`src/rtl/ifetch_unit.sv`:
```
// Instruction fetch unit: issues one word-aligned fetch at a time into a small
// prefetch FIFO, and flushes the FIFO and redirects the fetch stream on a taken branch.
module ifetch_unit #(
  parameter logic [31:0] RESET_PC = 32'h0000_0000,
  parameter int          DEPTH    = 2
) (
  input  logic        clk,
  input  logic        rst_n,
  output logic        imem_req_valid,
  input  logic        imem_req_ready,
  output logic [31:0] imem_req_addr,
  input  logic        imem_resp_valid,
  input  logic [31:0] imem_resp_data,
  output logic        inst_valid,
  input  logic        inst_ready,
  output logic [31:0] inst,
  output logic [31:0] inst_pc,
  input  logic        redirect_valid,
  input  logic [31:0] redirect_pc
);
  localparam int PW = $clog2(DEPTH);
  localparam int CW = PW + 1;

  typedef enum logic [1:0] {IDLE, WAIT, DROP} state_e;

  state_e                   state_q, state_d;
  logic [31:0]              fetch_pc_q, fetch_pc_d;
  logic [31:0]              req_pc_q, req_pc_d;
  logic [CW-1:0]            count_q, count_d;
  logic [PW-1:0]            wr_ptr_q, wr_ptr_d, rd_ptr_q, rd_ptr_d;
  logic [DEPTH-1:0][31:0]   data_q, data_d, pc_q, pc_d;
  logic                     fire, push, pop;

  // A request is never offered in the redirect cycle, so a stale fetch_pc cannot escape.
  assign imem_req_valid = rst_n && (state_q == IDLE) && (count_q < CW'(DEPTH)) && !redirect_valid;
  assign imem_req_addr  = {fetch_pc_q[31:2], 2'b00};
  assign inst_valid     = (count_q != '0);
  assign inst           = data_q[rd_ptr_q];
  assign inst_pc        = pc_q[rd_ptr_q];

  assign fire = imem_req_valid && imem_req_ready;
  assign push = (state_q == WAIT) && imem_resp_valid && !redirect_valid;
  assign pop  = inst_valid && inst_ready && !redirect_valid;

  always_comb begin
    state_d = state_q;
    unique case (state_q)
      IDLE: if (fire) state_d = WAIT;
      WAIT: begin
        if (imem_resp_valid)     state_d = IDLE;
        else if (redirect_valid) state_d = DROP;
      end
      DROP: if (imem_resp_valid) state_d = IDLE;
      default: state_d = IDLE;
    endcase
  end

  always_comb begin
    fetch_pc_d = fetch_pc_q;
    req_pc_d   = req_pc_q;
    count_d    = count_q;
    wr_ptr_d   = wr_ptr_q;
    rd_ptr_d   = rd_ptr_q;
    data_d     = data_q;
    pc_d       = pc_q;
    if (fire) begin
      req_pc_d   = fetch_pc_q;
      fetch_pc_d = fetch_pc_q + 32'd4;
    end
    if (push) begin
      data_d[wr_ptr_q] = imem_resp_data;
      pc_d[wr_ptr_q]   = req_pc_q;
      wr_ptr_d         = wr_ptr_q + PW'(1);
    end
    if (pop) rd_ptr_d = rd_ptr_q + PW'(1);
    count_d = count_q + CW'(push) - CW'(pop);
    // Flush overrides everything else this cycle, including a concurrent pop.
    if (redirect_valid) begin
      fetch_pc_d = {redirect_pc[31:2], 2'b00};
      count_d    = '0;
      wr_ptr_d   = '0;
      rd_ptr_d   = '0;
    end
  end

  always_ff @(posedge clk or negedge rst_n) begin
    if (!rst_n) begin
      state_q    <= IDLE;
      fetch_pc_q <= RESET_PC;
      req_pc_q   <= '0;
      count_q    <= '0;
      wr_ptr_q   <= '0;
      rd_ptr_q   <= '0;
      data_q     <= '0;
      pc_q       <= '0;
    end else begin
      state_q    <= state_d;
      fetch_pc_q <= fetch_pc_d;
      req_pc_q   <= req_pc_d;
      count_q    <= count_d;
      wr_ptr_q   <= wr_ptr_d;
      rd_ptr_q   <= rd_ptr_d;
      data_q     <= data_d;
      pc_q       <= pc_d;
    end
  end
endmodule

```
`config.mk`:
```
export PLATFORM = asap7
export DESIGN_NAME = ifetch_unit
export DESIGN_NICKNAME = d
export VERILOG_FILES = /design/src/rtl/ifetch_unit.sv
export SDC_FILE = /design/constraint.sdc
export NUM_CORES = 1
export LEC_CHECK = 0
export BUFFER_PORTS_ARGS = -buffer_cell BUFx2_ASAP7_75t_R
export CAP_MARGIN = 30
export CORE_ASPECT_RATIO = 1.5
export CORE_MARGIN = 1
export CORE_UTILIZATION = 55
export CORNER = BC
export CTS_BUF_LIST = BUFx4_ASAP7_75t_R BUFx8_ASAP7_75t_R
export DETAILED_ROUTE_END_ITERATION = 8
export GPL_TIMING_DRIVEN = 0
export PLACE_DENSITY = 0.79
export SLEW_MARGIN = 20
export SYNTH_ARGS = -nofsm -noshare
export SYNTH_HDL_FRONTEND = slang
export SYNTH_SLANG_ARGS = --single-unit
export TNS_END_PERCENT = 1
```
`constraint.sdc`:
```
# times in ps, capacitances in fF
create_clock -name clk -period 260 [get_ports clk]
set_input_delay 13 -clock clk [delete_from_list [all_inputs] [get_ports clk]]
set_output_delay 13 -clock clk [all_outputs]
set_load 5 [all_outputs]
```
`asap7_excerpts/config.mk`:
```
# Some lines of asap7/config.mk
# The design's config.mk overrides what is set with ?=.
export DONT_USE_CELLS          = *x1p*_ASAP7* *xp*_ASAP7*
export DONT_USE_CELLS          += SDF* ICG*
export PLACE_DENSITY ?= 0.60
export MIN_ROUTING_LAYER       ?= M2
export MIN_CLK_ROUTING_LAYER   ?= M4
export MAX_ROUTING_LAYER       ?= M7
```
`asap7_excerpts/tech.lef`:
```
# Some lines of asap7/lef/asap7_tech_1x_201209.lef
LAYER M1
  TYPE ROUTING ;
  DIRECTION VERTICAL ;
  PITCH 0.036 ;
  WIDTH 0.018 ;
END M1
LAYER M2
  TYPE ROUTING ;
  DIRECTION HORIZONTAL ;
  WIDTH 0.018 ;
  PITCH 0.045 0.036 ;
END M2
LAYER M3
  TYPE ROUTING ;
  DIRECTION VERTICAL ;
  PITCH 0.036 ;
  WIDTH 0.018 ;
END M3
LAYER M4
  TYPE ROUTING ;
  DIRECTION HORIZONTAL ;
  PITCH 0.048 ;
  WIDTH 0.024 ;
END M4
LAYER M5
  TYPE ROUTING ;
  DIRECTION VERTICAL ;
  PITCH 0.048 ;
  WIDTH 0.024 ;
END M5
LAYER M6
  TYPE ROUTING ;
  DIRECTION HORIZONTAL ;
  PITCH 0.064 ;
  WIDTH 0.032 ;
END M6
LAYER M7
  TYPE ROUTING ;
  DIRECTION VERTICAL ;
  PITCH 0.064 ;
  WIDTH 0.032 ;
  TYPE ROUTING ;
  DIRECTION VERTICAL ;
END M7
# Some lines of asap7/lef/asap7sc7p5t_28_R_1x_220121a.lef
SITE asap7sc7p5t
  CLASS CORE ;
  SIZE 0.054 BY 0.270 ;
END asap7sc7p5t
```
`asap7_excerpts/setRC.tcl`:
```
# Some lines of asap7/setRC.tcl
# Resistance in kohm and capacitance in fF, per um of wire. Final timing uses extracted values instead.
set_layer_rc -layer M2 -resistance 4.62311E-02 -capacitance 1.84542E-01
set_layer_rc -layer M3 -resistance 3.63251E-02 -capacitance 1.53955E-01
set_layer_rc -layer M4 -resistance 2.03083E-02 -capacitance 1.89434E-01
set_layer_rc -layer M5 -resistance 1.93005E-02 -capacitance 1.71593E-01
set_layer_rc -layer M6 -resistance 1.18619E-02 -capacitance 1.76146E-01
set_layer_rc -layer M7 -resistance 1.25311E-02 -capacitance 1.47030E-01
set_wire_rc -signal -resistance 3.23151E-02 -capacitance 1.73323E-01
set_wire_rc -clock -resistance 5.13971E-02 -capacitance 1.44549E-01
```
`asap7_excerpts/cells.lib`:
```
/* An excerpt, not the whole library; the values are those that the flow read. It holds, for a
   selection of cell families, the type with the most instances after synthesis of run 1. Some cells
   of the worst setup path after synthesis of run 1 are included. Delay tables are given for some
   arcs of that path, cut to the rows and columns near its slews and loads. Further tables are
   examples, with their first few index points only. All files have the units and conditions of the
   first. Everything else is left out. */
/* asap7/lib/NLDM/asap7sc7p5t_INVBUF_RVT_FF_nldm_220122.lib.gz */
library (asap7sc7p5t_INVBUF_RVT_FF_nldm_211120) {
  delay_model : table_lookup;
  capacitive_load_unit (1,ff);
  leakage_power_unit : "1pW";
  time_unit : "1ps";
  voltage_unit : "1V";
  nom_temperature : 0;
  nom_voltage : 0.77;
  operating_conditions (PVT_0P77V_0C) {
    process : 1;
    temperature : 0;
    voltage : 0.77;
  }
  lu_table_template (delay_template_7x7_x1) {
    variable_1 : input_net_transition;
    variable_2 : total_output_net_capacitance;
  }
  cell (BUFx6f_ASAP7_75t_R) {
    area : 0.1458;
    pin (Y) {
      direction : output;
      function : "A";
      max_capacitance : 184.32;
      timing () {
        related_pin : "A";
        timing_sense : positive_unate;
        timing_type : combinational;
        cell_fall (delay_template_7x7_x1) {
          index_1 ("10, 20");
          index_2 ("5.76, 11.52");
          values ( \
            "14.9841, 17.745", \
            "18.0847, 20.795" \
          );
        }
      }
    }
    pin (A) {
      direction : input;
      capacitance : 1.33316;
      rise_capacitance : 1.33316;
      fall_capacitance : 1.32962;
    }
  }
}
/* asap7/lib/NLDM/asap7sc7p5t_OA_RVT_FF_nldm_211120.lib.gz */
library (asap7sc7p5t_OA_RVT_FF_nldm_211120) {
  lu_table_template (delay_template_7x7_x1) {
    variable_1 : input_net_transition;
    variable_2 : total_output_net_capacitance;
  }
  power_lut_template (power_template_7x7_x1) {
    variable_1 : input_transition_time;
    variable_2 : total_output_net_capacitance;
  }
  cell (OA211x2_ASAP7_75t_R) {
    area : 0.11664;
    pin (Y) {
      direction : output;
      function : "(A1 * B * C) + (A2 * B * C)";
      max_capacitance : 92.16;
      timing () {
        related_pin : "A2";
        timing_sense : positive_unate;
        timing_type : combinational;
        cell_fall (delay_template_7x7_x1) {
          index_1 ("10, 20");
          index_2 ("1.44, 2.88");
          values ( \
            "23.5575, 26.3436", \
            "26.6167, 29.4031" \
          );
        }
      }
    }
    pin (A1) {
      direction : input;
      capacitance : 0.541166;
      rise_capacitance : 0.536639;
      fall_capacitance : 0.541166;
    }
    pin (A2) {
      direction : input;
      capacitance : 0.570419;
      rise_capacitance : 0.570067;
      fall_capacitance : 0.570419;
    }
    pin (B) {
      direction : input;
      capacitance : 0.437017;
      rise_capacitance : 0.437017;
      fall_capacitance : 0.430291;
    }
    pin (C) {
      direction : input;
      capacitance : 0.447261;
      rise_capacitance : 0.447261;
      fall_capacitance : 0.439142;
    }
  }
  cell (OA21x2_ASAP7_75t_R) {
    area : 0.10206;
    leakage_power () {
      value : 118.393;
    }
    pin (Y) {
      direction : output;
      function : "(A1 * B) + (A2 * B)";
      max_capacitance : 92.16;
      internal_power () {
        related_pin : "B";
        when : "(!A1 * A2)";
        rise_power (power_template_7x7_x1) {
          index_1 ("5, 10, 20");
          index_2 ("1.44, 2.88, 5.76");
          values ( \
            "0.2211, 0.231332, 0.242734", \
            "0.215092, 0.224645, 0.236653", \
            "0.210249, 0.217085, 0.221296" \
          );
        }
      }
    }
    pin (A1) {
      direction : input;
      capacitance : 0.618357;
      rise_capacitance : 0.61012;
      fall_capacitance : 0.618357;
    }
    pin (A2) {
      direction : input;
      capacitance : 0.64849;
      rise_capacitance : 0.64849;
      fall_capacitance : 0.648421;
    }
    pin (B) {
      direction : input;
      capacitance : 0.636321;
      rise_capacitance : 0.636321;
      fall_capacitance : 0.629252;
    }
  }
}
/* asap7/lib/NLDM/asap7sc7p5t_SIMPLE_RVT_FF_nldm_211120.lib.gz */
library (asap7sc7p5t_SIMPLE_RVT_FF_nldm_250407) {
  lu_table_template (delay_template_7x7) {
    variable_1 : input_net_transition;
    variable_2 : total_output_net_capacitance;
  }
  cell (NAND2x1_ASAP7_75t_R) {
    area : 0.08748;
    cell_leakage_power : 73.0228;
    leakage_power () {
      value : 73.0228;
    }
    pin (Y) {
      direction : output;
      function : "(!A) + (!B)";
      max_capacitance : 46.08;
    }
    pin (A) {
      direction : input;
      capacitance : 1.07898;
      rise_capacitance : 1.07898;
      fall_capacitance : 1.04531;
    }
    pin (B) {
      direction : input;
      capacitance : 1.08055;
      rise_capacitance : 1.07894;
      fall_capacitance : 1.08055;
    }
  }
  cell (OR3x1_ASAP7_75t_R) {
    area : 0.08748;
    pin (Y) {
      direction : output;
      function : "(A) + (B) + (C)";
      max_capacitance : 46.08;
      timing () {
        related_pin : "C";
        timing_sense : positive_unate;
        timing_type : combinational;
        cell_fall (delay_template_7x7) {
          index_1 ("5, 10");
          index_2 ("1.44, 2.88, 5.76");
          values ( \
            "22.3152, 26.5745, 33.9556", \
            "23.1986, 27.4568, 34.8433" \
          );
        }
      }
    }
    pin (A) {
      direction : input;
      capacitance : 0.653695;
      rise_capacitance : 0.653695;
      fall_capacitance : 0.652467;
    }
    pin (B) {
      direction : input;
      capacitance : 0.613187;
      rise_capacitance : 0.60146;
      fall_capacitance : 0.613187;
    }
    pin (C) {
      direction : input;
      capacitance : 0.646268;
      rise_capacitance : 0.633163;
      fall_capacitance : 0.646268;
    }
  }
  cell (OR3x2_ASAP7_75t_R) {
    area : 0.10206;
    pin (Y) {
      direction : output;
      function : "(A) + (B) + (C)";
      max_capacitance : 92.16;
      timing () {
        related_pin : "B";
        timing_sense : positive_unate;
        timing_type : combinational;
        cell_fall (delay_template_7x7) {
          index_1 ("5, 10");
          index_2 ("1.44, 2.88, 5.76");
          values ( \
            "23.9023, 26.8267, 31.5432", \
            "24.965, 27.8852, 32.607" \
          );
        }
      }
    }
    pin (A) {
      direction : input;
      capacitance : 0.654571;
      rise_capacitance : 0.654571;
      fall_capacitance : 0.653536;
    }
    pin (B) {
      direction : input;
      capacitance : 0.613134;
      rise_capacitance : 0.601292;
      fall_capacitance : 0.613134;
    }
    pin (C) {
      direction : input;
      capacitance : 0.643408;
      rise_capacitance : 0.630368;
      fall_capacitance : 0.643408;
    }
  }
  cell (OR4x1_ASAP7_75t_R) {
    area : 0.10206;
    pin (Y) {
      direction : output;
      function : "(A) + (B) + (C) + (D)";
      max_capacitance : 46.08;
      timing () {
        related_pin : "C";
        timing_sense : positive_unate;
        timing_type : combinational;
        cell_fall (delay_template_7x7) {
          index_1 ("5, 10");
          index_2 ("0.72, 1.44");
          values ( \
            "25.011, 27.8934", \
            "25.9044, 28.7735" \
          );
        }
      }
    }
    pin (A) {
      direction : input;
      capacitance : 0.65693;
      rise_capacitance : 0.65693;
      fall_capacitance : 0.65538;
    }
    pin (B) {
      direction : input;
      capacitance : 0.613645;
      rise_capacitance : 0.602144;
      fall_capacitance : 0.613645;
    }
    pin (C) {
      direction : input;
      capacitance : 0.612334;
      rise_capacitance : 0.599666;
      fall_capacitance : 0.612334;
    }
    pin (D) {
      direction : input;
      capacitance : 0.630443;
      rise_capacitance : 0.61667;
      fall_capacitance : 0.630443;
    }
  }
  cell (OR5x1_ASAP7_75t_R) {
    area : 0.11664;
    pin (Y) {
      direction : output;
      function : "(A) + (B) + (C) + (D) + (E)";
      max_capacitance : 46.08;
      timing () {
        related_pin : "A";
        timing_sense : positive_unate;
        timing_type : combinational;
        cell_fall (delay_template_7x7) {
          index_1 ("20, 40");
          index_2 ("0.72, 1.44");
          values ( \
            "28.3299, 31.511", \
            "33.325, 36.5633" \
          );
        }
      }
    }
    pin (A) {
      direction : input;
      capacitance : 0.56734;
      rise_capacitance : 0.56734;
      fall_capacitance : 0.565436;
    }
    pin (B) {
      direction : input;
      capacitance : 0.522478;
      rise_capacitance : 0.511084;
      fall_capacitance : 0.522478;
    }
    pin (C) {
      direction : input;
      capacitance : 0.520474;
      rise_capacitance : 0.508527;
      fall_capacitance : 0.520474;
    }
    pin (D) {
      direction : input;
      capacitance : 0.52088;
      rise_capacitance : 0.508005;
      fall_capacitance : 0.52088;
    }
    pin (E) {
      direction : input;
      capacitance : 0.561649;
      rise_capacitance : 0.547954;
      fall_capacitance : 0.561649;
    }
  }
}
/* asap7/lib/NLDM/asap7sc7p5t_SEQ_RVT_FF_nldm_220123.lib */
library (asap7sc7p5t_SEQ_RVT_FF_nldm_220123) {
  lu_table_template (delay_template_7x7) {
    variable_1 : input_net_transition;
    variable_2 : total_output_net_capacitance;
  }
  power_lut_template (passive_power_template_7x1) {
    variable_1 : input_transition_time;
  }
  cell (DFFASRHQNx1_ASAP7_75t_R) {
    area : 0.37908;
    leakage_power () {
      value : 190.671;
    }
    pin (QN) {
      direction : output;
      function : "IQN";
      max_capacitance : 46.08;
      timing () {
        related_pin : "CLK";
        timing_sense : non_unate;
        timing_type : rising_edge;
        cell_fall (delay_template_7x7) {
          index_1 ("5, 10");
          index_2 ("2.88, 5.76");
          values ( \
            "46.7566, 56.3899", \
            "48.2945, 57.9249" \
          );
        }
      }
    }
    pin (CLK) {
      direction : input;
      capacitance : 0.503152;
      rise_capacitance : 0.503152;
      fall_capacitance : 0.502958;
      internal_power () {
        when : "(!D * !RESETN * !SETN * !QN)";
        rise_power (passive_power_template_7x1) {
          index_1 ("5, 10, 20");
          values ( \
            "0.3345, 0.32966, 0.324972" \
          );
        }
      }
    }
    pin (D) {
      direction : input;
      capacitance : 0.623429;
      rise_capacitance : 0.623429;
      fall_capacitance : 0.620511;
    }
    pin (RESETN) {
      direction : input;
      capacitance : 0.802909;
      rise_capacitance : 0.802909;
      fall_capacitance : 0.800303;
    }
    pin (SETN) {
      direction : input;
      capacitance : 1.16446;
      rise_capacitance : 1.16211;
      fall_capacitance : 1.16446;
    }
    ff (IQN,IQNN) {
      clear : "!SETN";
      clocked_on : "CLK";
      next_state : "!D";
      preset : "!RESETN";
    }
  }
}
```
== Cells and area after synthesis of run 1, for the excerpt's cell types ==
Cells by type
  DFFASRHQNx1: count 190, area 72.025 µm²
  OA21x2: count 115, area 11.737 µm²
  NAND2x1: count 115, area 10.060 µm²
  OR4x1: count 14, area 1.429 µm²
  OR3x1: count 12, area 1.050 µm²
  OR5x1: count 6, area 0.700 µm²
  BUFx6f: count 2, area 0.292 µm²
  OA211x2: count 2, area 0.233 µm²
  OR3x2: count 2, area 0.204 µm²
  other types (25): count 505, area 42.574 µm²
  total: count 963, area 140.303 µm²

== Worst setup path after synthesis of run 1, arc by arc ==
No wires, ideal clock.
Start of the path
  kind: reg-to-reg
  launch clock arrival: 0.0 ps
Arc by arc
  DFFASRHQNx1: arc CLK->QN, edges rise->fall, input transition 0.0 ps, load 3.54 fF, arc delay 47.4 ps
  OR5x1: arc A->Y, edges fall->fall, input transition 30.0 ps, load 1.33 fF, arc delay 33.5 ps
  BUFx6f: arc A->Y, edges fall->fall, input transition 14.9 ps, load 6.67 fF, arc delay 16.9 ps
  OR4x1: arc C->Y, edges fall->fall, input transition 9.2 ps, load 1.33 fF, arc delay 28.2 ps
  BUFx6f: arc A->Y, edges fall->fall, input transition 13.6 ps, load 6.85 fF, arc delay 16.6 ps
  OR3x1: arc C->Y, edges fall->fall, input transition 9.4 ps, load 1.77 fF, arc delay 24.1 ps
  OA211x2: arc A2->Y, edges fall->fall, input transition 13.8 ps, load 0.61 fF, arc delay 23.1 ps
  OR3x2: arc B->Y, edges fall->fall, input transition 9.3 ps, load 0.62 fF, arc delay 23.2 ps
End of the path
  data arrival time: 213.0 ps
  required time: 254.4 ps
  slack: 41.3 ps

==> flow_summary.json, run 1 <==
{
  "status": "complete, no violations",
  "route.m3.wl_um": 1860,
  "ir_worst_vdd_mv": 6.17,
  "worst_setup_path_start_kind": "flop",
  "clockRootBuffer": "BUFx4",
  "clockBufferDepth": 2,
  "p_leak_nw": 96.4,
  "combPwrFrac_pct": 40.1,
  "power_switching_mw": 1.32,
  "fin_skew_ps": 4.19,
  "place_hpwl_um": 2310,
  "drc": 0,
  "fin_area_um2": 188,
  "first_global_vias": 11016,
  "n_fill_cell": 1222,
  "tritoncts": "built",
  "timing.fmax_mhz": 4000,
  "synthCells": 963,
  "critPathCaptureType": "flop",
  "synth_area_um2": 140,
  "area_growth_pct": 34.0,
  "gp_congestion": 0.588,
  "p_per_area_nw_per_um2": 19400,
  "vias_per_cell": 6.51,
  "drive_gt1_share_pct": 45.7,
  "wl_m2_um": 1020,
  "finalSetupViolations": 0,
  "ioPinCount": 168,
  "relSlewSlack_pct": 30.7,
  "grt_max_degree": 74,
  "h-tree-depth": 4,
  "min_period_ps": 250,
  "drt_pass1_iterations": 4,
  "post_synth_num_cell_types": 34,
  "grt_use_total_pct": 12.9,
  "dieArea_um2": 324,
  "fp.coreArea_um2": 253,
  "clk_latency_ps": 60,
  "ys.warnings.count": 1,
  "cts.repair.resized": 0,
  "fin_nets": 1660,
  "internal_power_mw": 2.32,
  "postSynthAreaPerCell_um2": 0.146,
  "cts-buffers-inserted": 17,
  "clkTransAtPathRegs_ps": 15,
  "slew_viol_final": 0,
  "start_util_pct": 55.5,
  "swShare_pct": 36.4,
  "placed_cell_area_um2": 165,
  "cp_data_required_time_ps": 315,
  "fp.dieW_um": 15.0,
  "grt_pass1_wl_um": 5360,
  "hp-class": "in2reg",
  "wl_m4_um": 384,
  "yosysSeqAreaShare_pct": 51.3,
  "max_cap_viol_count": 0,
  "ctsHoldBuffers": 247,
  "pwr-share-seq_pct": 39.1,
  "clock_sinks": 190,
  "ant_nets": 0,
  "post_drt_wl_per_cell_um": 1.95,
  "cts_post_setup_buffers_inserted": 0,
  "die_h_um": 21.6,
  "port-buffer-count": 161,
  "period_share_pct": 96.1,
  "hold_violations": 0,
  "drtIter0Drc": 271,
  "routed_wl_um": 3400,
  "grt-ovfl-total": 0,
  "rsz0062_at_grt": "false",
  "clock_power_share_pct": 20.8,
  "crit_fanout": 10,
  "rows": 72,
  "hold_ws_ps": 3.52,
  "crit_type": "reg2reg",
  "cp.arrival_ps": 305,
  "total_power_mw": 3.64,
  "route.vias.total": 11357,
  "ys_seq_elements": 190,
  "antenna_cells": 0,
  "worst_pin_slew_ps": 222
}
synthesized netlist by cell type:
| library cell | n | share of area, % |
|---|---|---|
| AND2x2 | 80 | 5.0 |
| AND3x1 | 5 | 0.31 |
| AND4x1 | 5 | 0.36 |
| AND4x2 | 1 | 0.083 |
| AND5x1 | 4 | 0.33 |
| AO21x1 | 100 | 6.2 |
| AO221x1 | 9 | 0.94 |
| AO222x2 | 2 | 0.25 |
| AO22x1 | 3 | 0.28 |
| AO32x1 | 15 | 1.2 |
| AOI211x1 | 2 | 0.25 |
| AOI21x1 | 41 | 3.4 |
| BUFx2 | 64 | 3.3 |
| BUFx6f | 2 | 0.21 |
| DFFASRHQNx1 | 190 | 51 |
| INVx1 | 103 | 3.2 |
| NAND2x1 | 115 | 7.2 |
| NOR2x1 | 45 | 2.8 |
| NOR3x1 | 5 | 0.57 |
| OA211x2 | 2 | 0.17 |
| OA21x2 | 115 | 8.4 |
| OAI21x1 | 1 | 0.083 |
| OR2x2 | 3 | 0.19 |
| OR2x4 | 4 | 0.33 |
| OR3x1 | 12 | 0.75 |
| OR3x2 | 2 | 0.15 |
| OR3x4 | 1 | 0.094 |
| OR4x1 | 14 | 1.0 |
| OR4x2 | 5 | 0.42 |
| OR5x1 | 6 | 0.50 |
| TIEHIx1 | 1 | 0.031 |
| TIELOx1 | 1 | 0.031 |
| XNOR2x2 | 4 | 0.46 |
| XOR2x2 | 1 | 0.11 |
cell type report:
class | count | area (um2) | area share (%)
sequential | 190 | 72.0 | 38.3
multi-input combinational | 602 | 58.7 | 31.2
clock buffer | 23 | 3.73 | 1.99
clock inverter | 6 | 0.452 | 0.240
tie | 194 | 8.49 | 4.51
buffer | 66 | 4.96 | 2.64
tap | 144 | 4.20 | 2.23
inverter | 103 | 4.51 | 2.40
timing repair buffer | 416 | 30.9 | 16.4
layout by cell type, fill, tap and decap left out, types with 2 or more instances in the layout:
master	instances
BUFx8	19
OR5x1	6
INVx1	103
AOI21x1	41
AO32x1	15
INVx2	2
AO21x1	100
BUFx16f	2
OR3x2	2
NAND2x1	115
AND2x2	80
OR4x2	5
OR3x1	12
AO222x2	2
AO22x1	3
BUFx6f	2
OA211x2	2
OR2x4	4
TIEHIx1	190
AND3x1	5
OR2x2	3
AO221x1	9
OA21x2	115
AND5x1	4
NOR2x1	45
NOR3x1	5
TIELOx1	4
BUFx4	4
AOI211x1	2
DFFASRHQNx1	190
INVx3	2
XNOR2x2	4
AND4x1	5
BUFx2	477
OR4x1	14
worst max-delay path, cell delays in order (launching register included):
cell	delay (ps)
DFFASRHQNx1	54
OR5x1	36
BUFx6f	18
OR4x1	29
BUFx6f	17
OR4x1	33
AO21x1	18
AO221x1	20
BUFx2	14
through the flow:
step	std cells	worst slack (ps)	setup TNS (ps)	util (%)
3_5_place_dp	1462	-22.0	-212	65.3
6_report	1744	10.1	0	74.3
2_1_floorplan	1155	41.3	0	-
4_1_cts	1738	14.4	0	74.1
3_3_place_gp	1460	-206	-11664	65.1
5_1_grt	1744	4.02	0	74.3
registers in the layout, indices dropped and copies added, names as in the netlist:
signal / flops
count_q: 2
state_q: 2
wr_ptr_q: 1
req_pc_q: 30
fetch_pc_q: 30
data_q: 64
pc_q: 60
rd_ptr_q: 1
power groups by stage:
stage	combinational (mW)	sequential, mW	clock (mW)
floorplan	1.03	1.42	0
global route	1.52	1.44	0.787
detailed placement	1.32	1.44	0
finish	1.46	1.42	0.755
global placement	1.31	1.45	0
CTS	1.45	1.42	0.758
final timing paths:
| path | from | endpoint | slack (ps) | cells after the start |
|---|---|---|---|---|
| min in group asynchronous | rst_n | pc_q[2]$_DFFE_PN0P_ | 8 | 5 |
| max in group asynchronous | rst_n | fetch_pc_q[6]$_DFFE_PN0P_ | 184 | 4 |
| hold reg to reg | req_pc_q[23]$_DFFE_PN0P_ | pc_q[23]$_DFFE_PN0P_ | 42 | 1 |
| setup reg to reg | fetch_pc_q[2]$_DFFE_PN0P_ | fetch_pc_q[22]$_DFFE_PN0P_ | 10 | 8 |
| hold / removal | imem_resp_data[25] | data_q[57]$_DFFE_PN0P_ | 4 | 5 |
| setup / recovery | fetch_pc_q[2]$_DFFE_PN0P_ | fetch_pc_q[22]$_DFFE_PN0P_ | 10 | 8 |
cells by family (layout without fill, tap and decap cells):
kind of cell | count (synthesis) | in the layout | synth area share [%]
AO/OA/AOI/OAI | 290 | 290 | 21.2
XOR/XNOR | 5 | 5 | 0.572
buffers and inverters | 169 | 614 | 6.74
flip-flops | 190 | 190 | 51.3
other | 2 | 194 | 0.0624
AND/OR/NAND/NOR | 307 | 307 | 20.1
layer usage:
layer  global-route usage [%]  up-vias  share of wire (%)
M1                          -     4242                  -
M2                       25.6     6129                 30
M3                       29.7      868                 55
M4                       3.14      118                 11
M5                       4.22        0                3.9
M6                          0        0                  0
M7                          0        -                  0
Power figures use the tool's default switching activity.
==> run 2, diff against run 1 <==
CTS_CLUSTER_SIZE = 20   (was not set)
RECOVER_POWER = 50   (was not set)
==> run 2 against run 1 <==
Effect of this change: maximum frequency rose by 0.14%; routed wire length barely moved; setup slack improved by 0.34 ps; clock power barely moved; clock-buffer cell count did not move; total power barely moved; combinational power barely moved; first-iteration DRC count rose by 1.1%; global-route usage did not move; cell area fell by 0.14%.
==> flow_summary.json, run 2 (synthesis gave the netlist of run 1 again) <==
{
  "status": "complete, no violations",
  "combPwrFrac_pct": 40.1,
  "critPathCaptureType": "flop",
  "hold_path_end": "data_q[57]$_DFFE_PN0P_",
  "rows": 72,
  "clockBufferDepth": 2,
  "clock_sinks": 190,
  "ioPinCount": 168,
  "fin_area_um2": 188,
  "post_drt_wl_per_cell_um": 1.95,
  "tritoncts": "built",
  "p_leak_nw": 96.1,
  "drt_pass1_iterations": 4,
  "gp_congestion": 0.588,
  "cp.arrival_ps": 304,
  "slowest_stage": "DFFASRHQNx1",
  "period_share_pct": 96.0,
  "max_cap_viol_count": 0,
  "die_h_um": 21.6,
  "placed_cell_area_um2": 165,
  "crit_chain": "OR5x1 > BUFx6f > OR4x1 > BUFx6f > OR4x1 > AO21x1 > AO221x1 > BUFx2",
  "min_from": "imem_resp_data[25]",
  "hold_violations": 0,
  "antenna_cells": 0,
  "drc": 0,
  "fin_nets": 1660,
  "n_fill_cell": 1225,
  "drive_gt1_share_pct": 45.7,
  "worst_setup_path_start_kind": "flop",
  "largest_register_ffs": 64,
  "rr_worst_depth": 8,
  "place_hpwl_um": 2310,
  "ir_worst_vdd_mv": 6.17,
  "internal_power_mw": 2.31,
  "finalSetupViolations": 0,
  "cts-buffers-inserted": 17,
  "reg_top3": "data_q x64, pc_q x60",
  "crit_fanout": 10,
  "hp-class": "in2reg",
  "fp.dieW_um": 15.0,
  "slew_viol_final": 0,
  "clock_power_share_pct": 20.8,
  "route.vias.total": 11359,
  "routed_wl_um": 3410,
  "fin_skew_ps": 4.19,
  "hold_ws_ps": 3.28,
  "h-tree-depth": 4,
  "area_growth_pct": 33.8,
  "r2r-start": "fetch_pc_q[2]$_DFFE_PN0P_",
  "grt_max_degree": 74,
  "clkTransAtPathRegs_ps": 15,
  "crit_type": "reg2reg",
  "cts_post_setup_buffers_inserted": 0,
  "place_ws_ps": -22.0,
  "start_util_pct": 55.5,
  "grt_use_total_pct": 12.9,
  "timing.fmax_mhz": 4010,
  "ant_nets": 0,
  "r2r_end": "fetch_pc_q[22]$_DFFE_PN0P_",
  "setup_slack_ps": 10.4,
  "total_power_mw": 3.64,
  "vias_per_cell": 6.51,
  "relSlewSlack_pct": 24.1,
  "min_period_ps": 250,
  "swShare_pct": 36.4,
  "grt_pass1_wl_um": 5360,
  "worstHoldPathCells": 5,
  "cts.repair.resized": 0,
  "fp.coreArea_um2": 253,
  "worst_pin_slew_ps": 243,
  "first_global_vias": 11016,
  "drtIter0Drc": 274,
  "r2r_slack_ps": 10,
  "pwr-share-seq_pct": 39.2,
  "tns_ps": 0,
  "top_register": "data_q",
  "port-buffer-count": 161,
  "cp_data_required_time_ps": 315,
  "dieArea_um2": 324,
  "critPathMaxStageDelay_ps": 54,
  "clockRootBuffer": "BUFx4",
  "grt-ovfl-total": 0,
  "layout.cells.most_common": "BUFx2",
  "clk_latency_ps": 60,
  "rsz0062_at_grt": "false",
  "power_switching_mw": 1.32,
  "layout_common_cells": "BUFx2, DFFASRHQNx1, TIEHIx1",
  "p_per_area_nw_per_um2": 19400
}
run 2: layout make-up:
type	instances	area, um2	area share [%]
Buffer	66	4.96	2.64
Clock buffer	23	3.73	1.99
Clock inverter	6	0.452	0.241
Inverter	103	4.51	2.40
Multi-Input combinational cell	602	58.7	31.3
Sequential cell	190	72.0	38.4
Tap cell	144	4.20	2.24
Tie cell	194	8.49	4.52
Timing Repair Buffer	416	30.6	16.3
run 2: worst max-delay path, delay by kind of cell, from the launching register on:
family	cells	cell delay (ps)
AO/OA/AOI/OAI	2	38
buffers and inverters	3	48
flip-flops	1	54
AND/OR/NAND/NOR	3	99
run 2: worst max path at each step:
stage / slack, ps / from / end
6_report: 10 / fetch_pc_q[2]$_DFFE_PN0P_ / fetch_pc_q[22]$_DFFE_PN0P_
5_1_grt: 4 / rd_ptr_q$_DFFE_PN0P_ / inst[8]
4_1_cts: 14 / rd_ptr_q$_DFFE_PN0P_ / inst_pc[30]
3_5_place_dp: -22 / rst_n / req_pc_q[27]$_DFFE_PN0P_
3_3_place_gp: -206 / rst_n / fetch_pc_q[21]$_DFFE_PN0P_
2_1_floorplan: 41 / fetch_pc_q[2]$_DFFE_PN0P_ / fetch_pc_q[24]$_DFFE_PN0P_
run 2: repair_timing:
action,4_1_cts,5_1_grt
hold buffers,247,6
endpoints found under the hold margin,159,6
setup endpoints to repair,0,0
run 2: through the flow:
stage,utilization [%],std cells
2_1_floorplan,-,1155
3_3_place_gp,65.1,1460
3_5_place_dp,65.3,1462
4_1_cts,74.1,1738
5_1_grt,74.2,1744
6_report,74.2,1744
run 2: metal layers:
metal / track usage [%] / wire length, um / up-vias
M1: - / - / 4242
M2: 25.6 / 1020 / 6119
M3: 29.7 / 1860 / 880
M4: 3.14 / 386 / 118
M5: 4.22 / 134 / 0
M6: 0 / 0 / 0
M7: 0 / 0 / -
run 2: power by group through the flow:
stage / logic, mW / registers, mW / clock network (mW)
floorplan: 1.03 / 1.42 / 0
global placement: 1.31 / 1.45 / 0
detailed placement: 1.32 / 1.44 / 0
CTS: 1.45 / 1.42 / 0.758
global route: 1.51 / 1.44 / 0.787
finish: 1.46 / 1.42 / 0.755
==> run 3, diff against run 2 <==
CORE_UTILIZATION = 53   (was 55)
clock period = 210 ps   (was 260 ps; I/O delays follow)
==> run 3 against run 2 <==
Effect of this change: the run now ends with negative hold slack, negative setup slack unresolved; cell area increased by 3.3%; sequential cell count unchanged; via count increased by 2.7%; critical path type unchanged; setup slack got worse by 24 ps; highest routed layer unchanged; cell count increased by 1.5%; clock power increased by 26%; routed wire length increased by 5.2%; first-iteration DRC count decreased by 31%; die area increased by 3.3%.
==> flow_summary.json, run 3 (synthesis gave the netlist of run 1 again) <==
{
  "status": "complete, but fails checks",
  "failed_checks": "negative hold slack, negative setup slack",
  "layout_common_cells": "BUFx2, DFFASRHQNx1, TIEHIx1",
  "ioPinCount": 168,
  "worst_setup_path_start_kind": "flop",
  "ir_worst_vdd_mv": 7.16,
  "place_hpwl_um": 2340,
  "fin_area_um2": 194,
  "placed_cells": 1465,
  "critPathBufInv": 1,
  "total_power_mw": 4.66,
  "hp-class": "in2async",
  "cp.arrival_ps": 278,
  "critPathMaxStageDelay_ps": 53,
  "pwr-share-seq_pct": 37.7,
  "drive_gt1_share_pct": 46.8,
  "hold_ws_ps": -0.0628,
  "p_leak_nw": 106,
  "timing.fmax_mhz": 4470,
  "worst_pin_slew_ps": 183,
  "finalSetupViolations": 64,
  "grt-ovfl-total": 0,
  "tns_ps": -210,
  "swShare_pct": 35.6,
  "rows": 73,
  "fin_skew_ps": 4.92,
  "grt_use_total_pct": 13.0,
  "grt_pass1_wl_um": 5500,
  "instances_no_fill": 1770,
  "die_h_um": 21.9,
  "vias_per_cell": 6.59,
  "fp.dieW_um": 15.3,
  "min_period_ps": 223,
  "h-tree-depth": 4,
  "clock_sinks": 190,
  "clk_latency_ps": 62,
  "fp.coreArea_um2": 261,
  "clock_power_share_pct": 20.5,
  "crit_family": "simple AND/OR/NAND/NOR gates",
  "max_cap_viol_count": 0,
  "crit_start": "fetch_pc_q[8]$_DFFE_PN0P_",
  "clkTransAtPathRegs_ps": 15,
  "rsz0062_at_grt": "true",
  "place_ws_ps": -59.9,
  "period_share_pct": 106,
  "first_global_vias": 11118,
  "grt_max_degree": 48,
  "drtIter0Drc": 190,
  "layout.cells.most_common": "BUFx2",
  "p_per_area_nw_per_um2": 24000,
  "port-buffer-count": 161,
  "largest_register_ffs": 64,
  "crit_chain": "OR4x2 > OR4x1 > BUFx6f > OR3x1 > OA211x2 > OR3x2",
  "placed_cell_area_um2": 166,
  "top_register": "data_q",
  "r2r_slack_ps": -13,
  "route.vias.total": 11667,
  "slowest_stage": "DFFASRHQNx1",
  "clockBufferDepth": 2,
  "drc": 0,
  "tritoncts": "built",
  "cp_data_required_time_ps": 265,
  "reg_top3": "data_q x64, pc_q x60",
  "fin_nets": 1683,
  "crit_fanout": 6,
  "cts-buffers-inserted": 17,
  "drt_pass1_iterations": 4,
  "combPwrFrac_pct": 41.8,
  "r2r-start": "fetch_pc_q[8]$_DFFE_PN0P_",
  "slew_viol_final": 0,
  "multiInputGateArea_um2": 59.0,
  "fin_util_pct": 74.4,
  "area_growth_pct": 38.2,
  "relSlewSlack_pct": 42.9,
  "hold_violations": 1,
  "power_switching_mw": 1.66,
  "critPathCaptureType": "flop",
  "setup_slack_ps": -13.5,
  "n_fill_cell": 1227,
  "ant_nets": 0,
  "start_util_pct": 53.8,
  "crit_type": "reg2reg",
  "gp_congestion": 0.575,
  "post_drt_wl_per_cell_um": 2.02,
  "antenna_cells": 0,
  "dieArea_um2": 335,
  "routed_wl_um": 3580,
  "regArea_um2": 72.0,
  "internal_power_mw": 3.00,
  "clockRootBuffer": "BUFx4"
}
-- run 3: changes by cell type in the layout (fill, tap and decap cells not counted), moves of 2 or more --
cell / previous run / this run
BUFx3: 0 / 30
BUFx12f: 0 / 5
OR3x2: 2 / 4
BUFx4f: 0 / 3
BUFx6f: 2 / 39
BUFx2: 478 / 425
OR3x1: 12 / 10
BUFx4: 5 / 7
-- run 3: path summary, 6_finish.rpt --
kind,end,depth (start not counted)
max,fetch_pc_q[26]$_DFFE_PN0P_,6
min in group clk,fetch_pc_q[22]$_DFFE_PN0P_,5
max in group asynchronous,data_q[37]$_DFFE_PN0P_,5
min,data_q[61]$_DFFE_PN0P_,3
min reg2reg,pc_q[23]$_DFFE_PN0P_,1
max reg2reg,fetch_pc_q[26]$_DFFE_PN0P_,6
-- run 3: power by group through the flow --
stage               Clock, mW  Sequential, mW  Combinational (mW)
finish                  0.954            1.76                1.95
global route            0.994            1.77                2.02
CTS                     0.957            1.76                1.78
detailed placement          0            1.78                1.64
global placement            0            1.79                1.63
floorplan                   0            1.75                1.27
-- run 3: layout make-up --
type                    count  share of cell area [%]
inverters                 103                    2.33
clock inverters             6                   0.218
tie cells                 194                    4.38
flip-flops and latches    190                    37.1
multi-input cells         602                    30.4
plain buffers              65                    3.34
well taps                 146                    2.20
repair buffers            440                    17.9
clock buffers              24                    2.02
-- run 3: worst reg2reg max path, delay by kind of cell (launching register included) --
family	cells	stage delay, ps
compound gates	1	24
buf+inv	1	17
flops	1	53
simple gates	4	122
-- run 3: metal layers --
layer	track usage (%)	up-vias	wire (um)
M1	-	4288	-
M2	25.7	6378	1090
M3	30.0	889	1990
M4	3.17	112	381
M5	3.95	0	121
M6	0	0	0
M7	0	-	0
-- run 3: repair_timing --
item                                   CTS  global route
setup buffers                            6             9
setup endpoints to repair              148           150
endpoints found under the hold margin  220             1
cloned                                   0             2
pin swaps                                6            14
hold buffers                           258             1
resized for setup                       40           119
